--- src/rtl/usr_pkg.sv ---
// Shared encodings for the universal shift register: step modes and multi-step FSM states.
package usr_pkg;

    localparam int unsigned MODE_W = 3;

    typedef enum logic [MODE_W-1:0] {
        MODE_HOLD  = 3'b000,
        MODE_LOAD  = 3'b001,
        MODE_SHL   = 3'b010,
        MODE_SHR   = 3'b011,
        MODE_ROTL  = 3'b100,
        MODE_ROTR  = 3'b101,
        MODE_ASR   = 3'b110,
        MODE_HOLD2 = 3'b111
    } mode_t;

    typedef enum logic {
        ST_IDLE  = 1'b0,
        ST_SHIFT = 1'b1
    } state_t;

    // Modes that may be repeated by the multi-step engine.
    function automatic logic is_multi(input mode_t m);
        return (m == MODE_SHL) || (m == MODE_SHR) || (m == MODE_ROTL) ||
               (m == MODE_ROTR) || (m == MODE_ASR);
    endfunction

    // Modes whose outgoing bit is the MSB (the rest that shift use the LSB).
    function automatic logic out_from_msb(input mode_t m);
        return (m == MODE_SHL) || (m == MODE_ROTL);
    endfunction

    function automatic logic out_from_lsb(input mode_t m);
        return (m == MODE_SHR) || (m == MODE_ROTR) || (m == MODE_ASR);
    endfunction

endpackage

--- src/rtl/universal_shift_register_shift_step.sv ---
// One-step next-value function shared by the single-step and multi-step paths.
module shift_step
    import usr_pkg::*;
#(
    parameter int unsigned WIDTH = 8
) (
    input  logic [WIDTH-1:0] q,
    input  mode_t            mode,
    input  logic             ser_in,
    input  logic [WIDTH-1:0] d,
    output logic [WIDTH-1:0] q_next
);

    always_comb begin
        q_next = q;
        case (mode)
            MODE_LOAD: q_next = d;
            MODE_SHL:  q_next = {q[WIDTH-2:0], ser_in};
            MODE_SHR:  q_next = {ser_in, q[WIDTH-1:1]};
            MODE_ROTL: q_next = {q[WIDTH-2:0], q[WIDTH-1]};
            MODE_ROTR: q_next = {q[0], q[WIDTH-1:1]};
            MODE_ASR:  q_next = {q[WIDTH-1], q[WIDTH-1:1]};
            default:   q_next = q;
        endcase
    end

endmodule

--- src/rtl/universal_shift_register.sv ---
// Parametrised register with parallel load, single-step shift/rotate and a
// multi-cycle shift-by-N engine with busy/done handshake.
module universal_shift_register
    import usr_pkg::*;
#(
    parameter int unsigned      WIDTH   = 8,
    parameter logic [WIDTH-1:0] RST_VAL = '0,
    parameter int unsigned      CNT_W   = $clog2(WIDTH + 1)
) (
    input  logic             clk,
    input  logic             rst_n,
    input  logic             en,
    input  logic             clr,
    input  logic [2:0]       mode,
    input  logic [WIDTH-1:0] d,
    input  logic             ser_in,
    input  logic             start,
    input  logic [CNT_W-1:0] shamt,
    output logic [WIDTH-1:0] q,
    output logic             ser_out,
    output logic             busy,
    output logic             done
);

    state_t           state, state_nx;
    mode_t            lmode, lmode_nx;
    logic [CNT_W-1:0] cnt, cnt_nx;
    logic [WIDTH-1:0] q_nx, step_q;
    logic             busy_nx, done_nx;
    mode_t            mode_live, step_mode, out_mode;

    assign mode_live = mode_t'(mode);
    assign step_mode = (state == ST_SHIFT) ? lmode : mode_live;

    shift_step #(.WIDTH(WIDTH)) u_step (
        .q      (q),
        .mode   (step_mode),
        .ser_in (ser_in),
        .d      (d),
        .q_next (step_q)
    );

    always_ff @(posedge clk or negedge rst_n) begin
        if (!rst_n) begin
            state <= ST_IDLE;
            lmode <= MODE_HOLD;
            cnt   <= '0;
            q     <= RST_VAL;
            busy  <= 1'b0;
            done  <= 1'b0;
        end else begin
            state <= state_nx;
            lmode <= lmode_nx;
            cnt   <= cnt_nx;
            q     <= q_nx;
            busy  <= busy_nx;
            done  <= done_nx;
        end
    end

    // Priority: clr, then an active multi-step op, then start accept, then single step.
    always_comb begin
        state_nx = state;
        lmode_nx = lmode;
        cnt_nx   = cnt;
        q_nx     = q;
        busy_nx  = busy;
        done_nx  = 1'b0;
        if (clr) begin
            state_nx = ST_IDLE;
            cnt_nx   = '0;
            q_nx     = RST_VAL;
            busy_nx  = 1'b0;
        end else if (state == ST_SHIFT) begin
            if (en) begin
                q_nx   = step_q;
                cnt_nx = cnt - CNT_W'(1);
                if (cnt == CNT_W'(1)) begin
                    state_nx = ST_IDLE;
                    busy_nx  = 1'b0;
                    done_nx  = 1'b1;
                end
            end
        end else if (start && is_multi(mode_live)) begin
            lmode_nx = mode_live;
            cnt_nx   = (shamt > CNT_W'(WIDTH)) ? CNT_W'(WIDTH) : shamt;
            if (cnt_nx == '0) begin
                done_nx = 1'b1;
            end else begin
                state_nx = ST_SHIFT;
                busy_nx  = 1'b1;
            end
        end else if (en) begin
            q_nx = step_q;
        end
    end

    // Outgoing bit follows the mode that the next step will actually use.
    assign out_mode = busy ? lmode : mode_live;

    always_comb begin
        ser_out = 1'b0;
        if (out_from_msb(out_mode)) begin
            ser_out = q[WIDTH-1];
        end else if (out_from_lsb(out_mode)) begin
            ser_out = q[0];
        end
    end

endmodule
--- config.mk ---
export PLATFORM = asap7
export DESIGN_NAME = universal_shift_register
export DESIGN_NICKNAME = d
export VERILOG_FILES = /design/src/rtl/usr_pkg.sv /design/src/rtl/universal_shift_register_shift_step.sv /design/src/rtl/universal_shift_register.sv
export SDC_FILE = /design/constraint.sdc
export NUM_CORES = 1
export LEC_CHECK = 0
export BUFFER_PORTS_ARGS = -buffer_cell BUFx2_ASAP7_75t_R
export CAP_MARGIN = 20
export CORE_MARGIN = 1.2
export CORE_UTILIZATION = 45
export CORNER = TC
export CTS_CLUSTER_SIZE = 10
export DETAILED_ROUTE_END_ITERATION = 7
export GPL_TIMING_DRIVEN = 0
export PLACE_DENSITY = 0.79
export SLEW_MARGIN = 40
export SYNTH_ARGS = -nofsm -noshare
export SYNTH_HDL_FRONTEND = slang
export SYNTH_SLANG_ARGS = --single-unit
export TNS_END_PERCENT = 10
--- constraint.sdc ---
# times in ps, capacitances in fF
create_clock -name clk -period 250 [get_ports clk]
set_input_delay 37.5 -clock clk [delete_from_list [all_inputs] [get_ports clk]]
set_output_delay 37.5 -clock clk [all_outputs]
set_load 5 [all_outputs]
* Yosys cells after proc, flatten, opt, wreduce, memory -nomap -nowiden
Cells that the tools add are included.
Operators by class: eq/ne operators 21, $lt $le $gt $ge 1, add/sub/neg operators 1, reduce and logical (&&, ||, !) cells 13, multiplexer cells 32, bitwise logic cells 2
Operator list (number):
- $pmux W8 S6 | 1
- $mux W8 | 4
- $eq A3 B3 Y1 const B | 9
- $mux W1 | 20
- $mux W4 | 5
- $eq A3 B2 Y1 const B | 6
- $ne A3 B3 Y1 const B | 3
- $logic_or A1 B1 Y1 | 7
- $mux W3 | 2
- $eq A4 B1 Y1 const B | 1
- $gt A4 B4 Y1 const B | 1
- $logic_not A4 Y1 | 1
- $reduce_and A4 Y1 | 1
- $sub A4 B1 Y4 const B | 1
- $eq A3 B1 Y1 const B | 1
- $ne A3 B2 Y1 const B | 1
- $reduce_and A3 Y1 | 1
- $reduce_bool A3 Y1 | 1
- $not A1 Y1 | 2
- $reduce_and A2 Y1 | 1
- $logic_and A1 B1 Y1 | 1
Word-level totals: input bits 21, register bits after elaboration 18, word-level logic and storage cells 76, output and inout bits 11

* Depth between registers and ports, before layout
Gate-level depths: netlist of run 1.
word-level depth 9, mapped depth 7, gate-level depth less buffers 5

* Modules after synthesis
From an unflattened synthesis of run 1, not the netlist that was laid out.
Unflattened totals: cell total of the unflattened synthesis 173, area, all modules 22.293 um^2
Modules (own cells, without submodules):
- universal_shift_register | area an instance 16.082 um^2, seq. area each 6.823 um^2, instances 1, cells each 113
- shift_step | area an instance 6.211 um^2, seq. area each 0.000 um^2, instances 1, cells each 60

* Least setup slack after synthesis of run 1
OpenSTA, ideal clock, no wires.
kind register to register, from reg state, to reg q[7], required time 227.4 ps, clock period less this slack 289.4 ps, stages on the path, launching flop included 8, arrival time 266.8 ps, slack -39.4 ps, cell sequence DFFASRHQNx1 BUFx12f NAND2x2 AND4x1 AO21x1 BUFx3 AO222x2 AO32x1
On the way: longest elaborated chain between the ends 7
RTL lines:
- start, declared | line universal_shift_register.sv:25 | state_t state, state_nx;
- start signal, assigned | line universal_shift_register.sv:52 | state <= state_nx;
- $mux W3 | line universal_shift_register.sv:33 | assign step_mode = (state == ST_SHIFT) ? lmode : mode_live;
- $eq A3 B3 Y1, or another cell as far along | line universal_shift_register_shift_step.sv:16 | case (mode)
- $pmux W8 S6 | line universal_shift_register_shift_step.sv:16
- $mux W8 | line universal_shift_register.sv:75, universal_shift_register.sv:93
- $mux W8 | line universal_shift_register.sv:84 | end else if (start && is_multi(mode_live)) begin
- $mux W8 | line universal_shift_register.sv:74 | end else if (state == ST_SHIFT) begin
- $mux W8 | line universal_shift_register.sv:69 | if (clr) begin
- end signal, assigned | line universal_shift_register.sv:55 | q <= q_nx;
- end, declared | line universal_shift_register.sv:19 | output logic [WIDTH-1:0] q,
Parallel ways exist; a longest one is shown, timed or not. The select of a mux whose other input is x is not followed. A chain may end at the register's enable or synchronous reset.

* Worst setup path in the final report of run 1
from reg busy, to out ser_out
On the way: longest elaborated chain between the ends 6
RTL lines:
- start, declared | line universal_shift_register.sv:21 | output logic busy,
- start signal, assigned | line universal_shift_register.sv:56 | busy <= busy_nx;
- $mux W3 (*) | line universal_shift_register.sv:99 | assign out_mode = busy ? lmode : mode_live;
- $eq A3 B2 Y1 or $eq A3 B3 Y1 (tied branches) | line usr_pkg.sv:34 | return (m == MODE_SHR) || (m == MODE_ROTR) || (m == MODE_ASR);
- $logic_or A1 B1 Y1 (2 in series) | line usr_pkg.sv:34
- $mux W1 | line universal_shift_register.sv:105 | end else if (out_from_lsb(out_mode)) begin
- $mux W1 (*) | line universal_shift_register.sv:103 | if (out_from_msb(out_mode)) begin
- end, declared | line universal_shift_register.sv:20 | output logic ser_out,
Mark *: on every way between the ends. The rest lies on a longest branch, timed or not.

==> run metrics, run 1 <==
cell count of the worst reg-to-reg path=8; Worst path slowest cell=DFFASRHQNx1; commonest non-fill, non-tap cell in the layout=BUFx2; CP required=213 ps; Slew HR=74.7%; M3 wire length=223 microns; fmax=between 3000 and 4000 MHz; final hold viol count=0; Max clock buf depth=2; # Max-Cap Violations=0; Net count, final=249; transition time of the tightest slew-check pin=81.1 ps; Clock Latency Late Sink=45 ps; Std-Cell Rows=25; CP Cell Sequence=OR3x1 > OA21x2 > NAND2x1 > OA21x2 > AO32x1 > BUFx3; Hold Crit Class=input pin to async pin; pre-CTS WS=-55.9 ps; critical path class=flop to output port; top-level port count=32; WL final=444 microns; area grow syn2layout=22.9%; status=finished with violations; min setup slack post-route=-48.4 ps; # port buffers=28; Critical Path AT=261 ps; dpl hpwl=348 microns; Synth Area per Inst=~0.13 sq um; unrepaired setup endpoints after global routing=yes; crit path max fanout=5; Post-Syn Instances=175; CTS Root Cell=BUFx2; DRT Pass-1 Iters=4; register bit total from synthesis=18; Remaining DRCs=0; post-route ant nets=0; share of layout cells above drive strength 1=38.8%; Netlist cell types=34; synth warn=1; Seq/Total Area, Yosys=30.4%; Max Slew Vio Count=0; top cells by area, synth=DFFASRHQNx1, NAND2x1, AO32x1, AOI22x1, AND3x1; routed length per instance=1.60 microns; global-route wire length before repair=735 microns; Setup crit end kind=output port; fin crit period=slightly below 300 ps; P_leak=19.6 nW; DIE WIDTH=9.46 microns; Startpoint Class=flop; Fin Clk Skew=3.82 ps; vias in the first global route=1704; core area=around 47 sq um; Hold WS=10.5 ps; DR vias/cell=6.39; worst vdd ir=2.48 mV; failing checks=setup timing; full die area=89.5 sq um; period utilization=119%; clock sink total=18; TritonCTS clock tree=built; Iteration-0 DRC Markers=21; CTS Buf Count=3; M4 wire len=between 30 and 40 microns; Initial Util=47.7%; Pwr Density=11800 nW/um^2; post-synth top area share=30.4%; CP most frequent cell=OA21x2; post-synth design cell area=roughly 22 sq um; All-Layer GR Usage=6.33%; Die H=around 9.5 microns; Setup violations, final=9; commonest cells after routing, fill and taps aside=BUFx2, INVx1, DFFASRHQNx1, TIEHIx1, NAND2x1; post-route M2 wirelength=163 microns; area leader, netlist=DFFASRHQNx1; pin count of the biggest net entering global routing=19; routability cong.=0.511; via count of the routed design=around 1800; max incr delay on CP=around 81 ps; Antenna Cells=0; clock-pin slew on the worst setup and hold paths=32 ps; htree depth=1; grt ovf=0
-- logic make-up (layout without fill, tap and decap cells) --
group	Yosys count	after routing	share of synthesized area [%]
compound gates	62	62	33.3
simple gates	56	56	23.2
buf+inv	35	70	10.7
flops	18	18	30.4
xor+xnor	3	3	2.15
other cells	1	18	0.195
-- where the power goes --
| group | leakage, nW | internal, mW | total (mW) | switching [mW] |
|---|---|---|---|---|
| Combinational | 16.2 | 0.0834 | 0.174 | 0.0911 |
| Clock | 0.443 | 0.0258 | 0.0527 | 0.0269 |
| Sequential | 2.92 | 0.0828 | 0.0992 | 0.0164 |
-- worst max-delay path, delay by kind of cell (launching register included) --
family | cells | cell delay [ps]
compound gates | 3 | 64
buf+inv | 1 | 24
flops | 1 | 81
simple gates | 2 | 45
-- layout make-up --
type | instances | area [sq um]
fill | 281 | 19.5
sequential | 18 | 6.82
clock buffer | 4 | 0.394
multi-input combinational | 121 | 13.2
inverter | 26 | 1.20
buffer | 9 | 1.30
tap | 50 | 1.46
timing repair buffer | 31 | 2.36
tie | 18 | 0.787
-- routing by layer --
metal	part of all wire [%]	track usage, %	vias up
M7	0	0	-
M6	0	0	0
M5	5.0	2.44	0
M4	7.9	1.47	20
M3	50	13.2	90
M2	37	13.5	955
M1	-	-	706
-- state kept, by name (all words and copies together), names as in the netlist --
name and cells:
state 1, lmode 3, q 8, busy 1
cnt 4, done 1
-- repair_timing --
item                                    4_1_cts  5_1_grt
setup buffers                                 2        0
hold buffers                                  1        0
endpoints found under the setup margin       10       10
endpoints found under the hold margin        18        0
pin swaps                                     3       11
gates resized for setup                       6        0
-- worst paths after layout --
| check | start | end | slack, ps |
|---|---|---|---|
| worst max-delay path | busy | ser_out | -48 |
| worst min-delay path | rst_n | state | 11 |
| worst max register to register | state | q[6] | -39 |
| worst min register to register | q[0] | q[0] | 73 |
| max in group asynchronous | rst_n | q[6] | 216 |
| min in group clk | mode[2] | lmode[2] | 11 |
-- synthesized netlist by cell type --
master	n
XOR2x2	2
BUFx6f	5
OA211x2	2
NOR2x2	1
AOI22x1	8
AO21x1	12
AO32x1	11
NAND2x1	15
INVx4	1
AO33x2	1
INVx1	25
NOR2x1	2
DFFASRHQNx1	18
TIEHIx1	1
BUFx2	2
AND4x1	2
NAND2x2	3
OA21x2	11
AO22x1	3
AO222x2	1
OR2x2	7
XNOR2x2	1
AND3x1	13
AND3x2	1
AOI21x1	4
BUFx12f	1
OR3x1	1
AND2x2	9
OR4x1	2
AOI221x1	1
BUFx3	1
OAI21x1	4
AOI211x1	3
AO31x2	1
-- per-stage QoR --
stage | power [mW] | area [sq um] | std cells | TNS [ps] | utilization (%)
after detailed placement | 0.270 | 26.7 | 270 | -408 | 56.7
after CTS | 0.328 | 27.6 | 277 | -306 | 58.6
final | 0.326 | 27.6 | 277 | -301 | 58.6
after global routing | 0.340 | 27.6 | 277 | -385 | 58.6
after floorplan | 0.240 | 23.2 | 192 | -249 | -
after global placement | 0.269 | 26.7 | 270 | -387 | 56.7
(Power assumes the default switching activity.)
==> run 2: changes to the inputs <==
--- a/config.mk
+++ b/config.mk
@@ -8,12 +8,12 @@
 export BUFFER_PORTS_ARGS = -buffer_cell BUFx2_ASAP7_75t_R
 export CAP_MARGIN = 20
 export CORE_MARGIN = 1.2
-export CORE_UTILIZATION = 45
+export CORE_UTILIZATION = 34
 export CORNER = TC
 export CTS_CLUSTER_SIZE = 10
 export DETAILED_ROUTE_END_ITERATION = 7
 export GPL_TIMING_DRIVEN = 0
-export PLACE_DENSITY = 0.79
+export PLACE_DENSITY = 0.63
 export SLEW_MARGIN = 40
 export SYNTH_ARGS = -nofsm -noshare
 export SYNTH_HDL_FRONTEND = slang
==> constraint.sdc (replaced) <==
# times in ps, capacitances in fF
create_clock -name clk -period 300 [get_ports clk]
set_input_delay 45 -clock clk [delete_from_list [all_inputs] [get_ports clk]]
set_output_delay 45 -clock clk [all_outputs]
set_load 5 [all_outputs]
==> run metrics, run 2 (synthesis results as in run 1) <==
status=finished with violations; failing checks=setup timing; cell count of the worst reg-to-reg path=7; M4 wire len=35 microns; r2r setup slk=slightly below 5 ps; Initial Util=35.6%; total power=274 uW; period utilization=102%; fmax=3250 MHz; full die area=around 110 sq um; unrepaired setup endpoints after global routing=yes; DR vias/cell=6.11; pre-CTS WS=-3.18 ps; worst r2r src=state; post-route ant nets=0; DRT Pass-1 Iters=5; terminus of the critical flop-to-flop path=q[7]; Net count, final=250; # Max-Cap Violations=0; CP Cell Sequence=OR3x1 > OA21x2 > NAND2x1 > OA21x2 > AO32x1 > BUFx3; Largest register FFs=8; Critical Path AT=approximately 260 ps; fin crit period=307 ps; Worst path slowest cell=DFFASRHQNx1; P_leak=19.5 nW; DIE WIDTH=~11 microns; worst vdd ir=2.21 mV; crit path max fanout=5; Hold WS=1.93 ps; routed length per instance=1.62 microns; CTS Root Cell=BUFx2; Clock Latency Late Sink=46 ps; Max clock buf depth=2; Fin Clk Skew=3.61 ps; htree depth=1; critical path class=flop to output port; TritonCTS clock tree=built; setup TNS=-7.29 ps; critical path startpoint=busy; Reg with most FFs=q; dpl hpwl=~360 microns; final hold viol count=0; Max Slew Vio Count=0; pin count of the biggest net entering global routing=19; Final Non-Filler Cells=between 200 and 300; All-Layer GR Usage=5.30%; Placed Cells incl. Taps=278; CP top delay family=flip-flops; share of layout cells above drive strength 1=about two fifths; Std-Cell Rows=29; CTS Buf Count=3; vias in the first global route=about 1700; hold_buf cts=0; Die H=around 11 microns; Pwr Density=9830 nW/um^2; min setup slack post-route=-7.29 ps; via count of the routed design=1748; commonest non-fill, non-tap cell in the layout=BUFx2; top-level port count=32; Antenna Cells=0; grt ovf=0; WL final=463 microns; post-route M2 wirelength=193 microns; CP most frequent cell=OA21x2; transition time of the tightest slew-check pin=85.3 ps; clock sink total=18; global-route wire length before repair=around 780 microns; Remaining DRCs=0; clock-pin slew on the worst setup and hold paths=34 ps; Slew HR=between 70% and 80%; CP required=255 ps; # port buffers=28; area grow syn2layout=24.4%; WP buf/inv=1; Startpoint Class=flop; Setup violations, final=1; max incr delay on CP=82 ps; routability cong.=0.540; Top Registers=q: 8 flops, cnt: 4 flops, lmode: 3 flops; Worst setup endpoint=ser_out; Iteration-0 DRC Markers=42; cell depth of the worst setup path=6; Setup crit end kind=output port; Hold Crit Class=input pin to async pin; core area=63.0 sq um; commonest cells after routing, fill and taps aside=BUFx2, INVx1, DFFASRHQNx1, TIEHIx1, NAND2x1; M3 wire length=218 microns
## run 2: cell types whose count changed in the layout (fill, tap and decap cells not counted)
| cell | change |
|---|---|
| AND2x2 | +1 |
| AND2x4 | -1 |
| AND3x2 | -1 |
| AND3x4 | +1 |
| BUFx12 | +1 |
| BUFx12f | -1 |
| BUFx3 | +2 |
| BUFx6f | -1 |
| NAND2x1 | -1 |
| NAND2x2 | +1 |
## run 2: repair_timing
item / 4_1_cts / 5_1_grt
gates cloned: 0 / 0
pin swaps: 3 / 12
gates resized for setup: 6 / 2
endpoints found under the setup margin: 8 / 8
setup buffers: 2 / 2
hold endpoints to repair: 0 / 0
## run 2: power by group
group / internal (mW) / switching [mW]
clock: 0.0215 / 0.0238
sequential: 0.0690 / 0.0142
combinational: 0.0702 / 0.0754
## run 2: how the worst min path moves through the flow
stage               start  cells after the start       end  slack [ps]
global route        rst_n                      1  lmode[2]           2
floorplan           rst_n                      0      busy          24
CTS                 rst_n                      1  lmode[1]           2
global placement    rst_n                      1      q[0]          61
finish              rst_n                      1      q[0]           2
detailed placement  rst_n                      1  lmode[0]          59
## run 2: final cells by class
class                      instances  area (sq um)
fill                             350          35.1
multi-input combinational        121          13.3
sequential                        18          6.82
timing repair buffer              32          2.41
tap                               58          1.69
buffer                             9          1.25
inverter                          26          1.20
tie                               18         0.787
clock buffer                       4         0.394
## run 2: metal layers
metal,GRT usage [%],up-vias,part of all wire (%)
M1,-,708,-
M2,12.6,945,42
M3,9.79,80,47
M4,2.05,15,7.6
M5,1.48,0,3.5
M6,0,0,0
M7,0,-,0
## run 2: metrics by stage
step / util (%) / cell area (sq um)
2_1_floorplan: - / 23.2
3_3_place_gp: 42.7 / 26.9
3_5_place_dp: 42.7 / 26.9
4_1_cts: 43.7 / 27.6
5_1_grt: 44.3 / 27.9
6_report: 44.3 / 27.9
==> run 3: changes to the inputs <==
--- a/config.mk
+++ b/config.mk
@@ -14,6 +14,7 @@
 export DETAILED_ROUTE_END_ITERATION = 7
 export GPL_TIMING_DRIVEN = 0
 export PLACE_DENSITY = 0.63
+export REMOVE_ABC_BUFFERS = 1
 export SLEW_MARGIN = 40
 export SYNTH_ARGS = -nofsm -noshare
 export SYNTH_HDL_FRONTEND = slang
==> run metrics, run 3 (synthesis results as in run 1) <==
# Max-Cap Violations=0; Hold WS=16.9 ps; min setup slack post-route=-6.18 ps; CP required=255 ps; status=finished with violations; failing checks=setup timing; clock-pin slew on the worst setup and hold paths=about 35 ps; M3 Use GR=between 10 and 15%; pin count of the biggest net entering global routing=19; global-route wire length before repair=750 microns; Slew HR=73.5%; area grow syn2layout=20.2%; commonest cells after routing, fill and taps aside=BUFx2, INVx1, DFFASRHQNx1, TIEHIx1, NAND2x1; critical path class=flop to output port; Setup crit end kind=output port; post-route ant nets=0; setup TNS=-6.18 ps; Fin Clk Skew=3.99 ps; CP top delay family=flip-flops; final hold viol count=0; DR vias/cell=6.37; M3 wire length=roughly 220 microns; DRT Pass-1 Iters=2; All-Layer GR Usage=5.22%; Largest register FFs=8; fin crit period=306 ps; cell count of the worst reg-to-reg path=6; TritonCTS clock tree=built; transition time of the tightest slew-check pin=84.8 ps; WP buf/inv=1; Iteration-0 DRC Markers=31; unrepaired setup endpoints after global routing=yes; Max clock buf depth=2; CTS Buf Count=3; terminus of the critical flop-to-flop path=q[4]; Initial Util=between 30% and 40%; CP most frequent cell=OA21x2; WL final=approximately 460 microns; routed length per instance=1.64 microns; period utilization=102%; dpl hpwl=approximately 350 microns; CTS Root Cell=BUFx2; Die H=between 10 and 15 microns; r2r setup slk=slightly above 9 ps; commonest non-fill, non-tap cell in the layout=BUFx2; Max Slew Vio Count=0; post-route M2 wirelength=around 180 microns; Antenna Cells=0; top-level port count=32; Std-Cell Rows=29; htree depth=1; pre-CTS WS=-71.1 ps; M4 wire len=46 microns; Pwr Density=just under 10000 nW/um^2; core area=63.0 sq um; grt M4 use=2.16%; via count of the routed design=1789; Finished Core Util=42.8%; max incr delay on CP=81 ps; # port buffers=31; worst r2r src=state; Reg with most FFs=q; routability cong.=roughly 0.53; GRT busiest layer=M2; M2 Use GR=11.9%; Critical Path AT=261 ps; fmax=3270 MHz; Hold Crit Class=input pin to async pin; Net count, final=245; grt ovf=0; Worst path slowest cell=DFFASRHQNx1; Startpoint Class=flop; Placed Cells incl. Taps=between 200 and 300; clock sink total=18; vias in the first global route=about 1600; Final Non-Filler Cells=around 280; Clock Latency Late Sink=between 40 and 50 ps; DIE WIDTH=10.5 microns; CP Cell Sequence=OR3x1 > OA21x2 > NAND2x1 > OA21x2 > AO32x1 > BUFx3; P_leak=18.0 nW; share of layout cells above drive strength 1=37.7%; worst vdd ir=2.38 mV; crit path max fanout=5; Top Registers=q: 8 flops, cnt: 4 flops, lmode: 3 flops; Remaining DRCs=0; full die area=111 sq um; Setup violations, final=1
run 3: how the worst max path moves through the flow:
stage / cells after the start / endpoint / start / slack (ps)
after global placement: 5 / q[7] / state / -71
final: 6 / ser_out / busy / -6
after global routing: 5 / ser_out / busy / -15
after floorplan: 5 / q[7] / state / -41
after detailed placement: 5 / q[7] / state / -71
after CTS: 6 / ser_out / busy / -8
run 3: final cells by class:
| type | count | area, sq um |
|---|---|---|
| fill | 366 | 36.0 |
| timing repair buffer | 36 | 2.76 |
| inverter | 26 | 1.20 |
| clock buffer | 4 | 0.394 |
| sequential | 18 | 6.82 |
| tap | 58 | 1.69 |
| multi-input combinational | 121 | 13.3 |
| tie | 18 | 0.787 |
run 3: metal layers:
| layer | vias to the layer above | share of wire, % |
|---|---|---|
| M7 | - | 0 |
| M6 | 0 | 0 |
| M5 | 0 | 2.6 |
| M4 | 15 | 10 |
| M3 | 103 | 48 |
| M2 | 973 | 39 |
| M1 | 698 | - |
run 3: metrics by stage:
stage	total power [mW]	cell area [sq um]
floorplan	0.191	21.9
global placement	0.218	25.9
detailed placement	0.219	25.9
CTS	0.267	26.7
global route	0.278	27.0
finish	0.267	27.0
run 3: where the power goes:
| group | switching [mW] | internal [mW] |
|---|---|---|
| clock | 0.0236 | 0.0215 |
| combinational | 0.0747 | 0.0641 |
| sequential | 0.0138 | 0.0690 |
| total | 0.112 | 0.155 |
run 3: repair_timing:
action | 4_1_cts | 5_1_grt
setup buffers | 4 | 0
resized for setup | 3 | 2
pin swaps | 0 | 0
hold buffers | 0 | 1
setup endpoints to repair | 9 | 6
hold endpoints to repair | 0 | 1
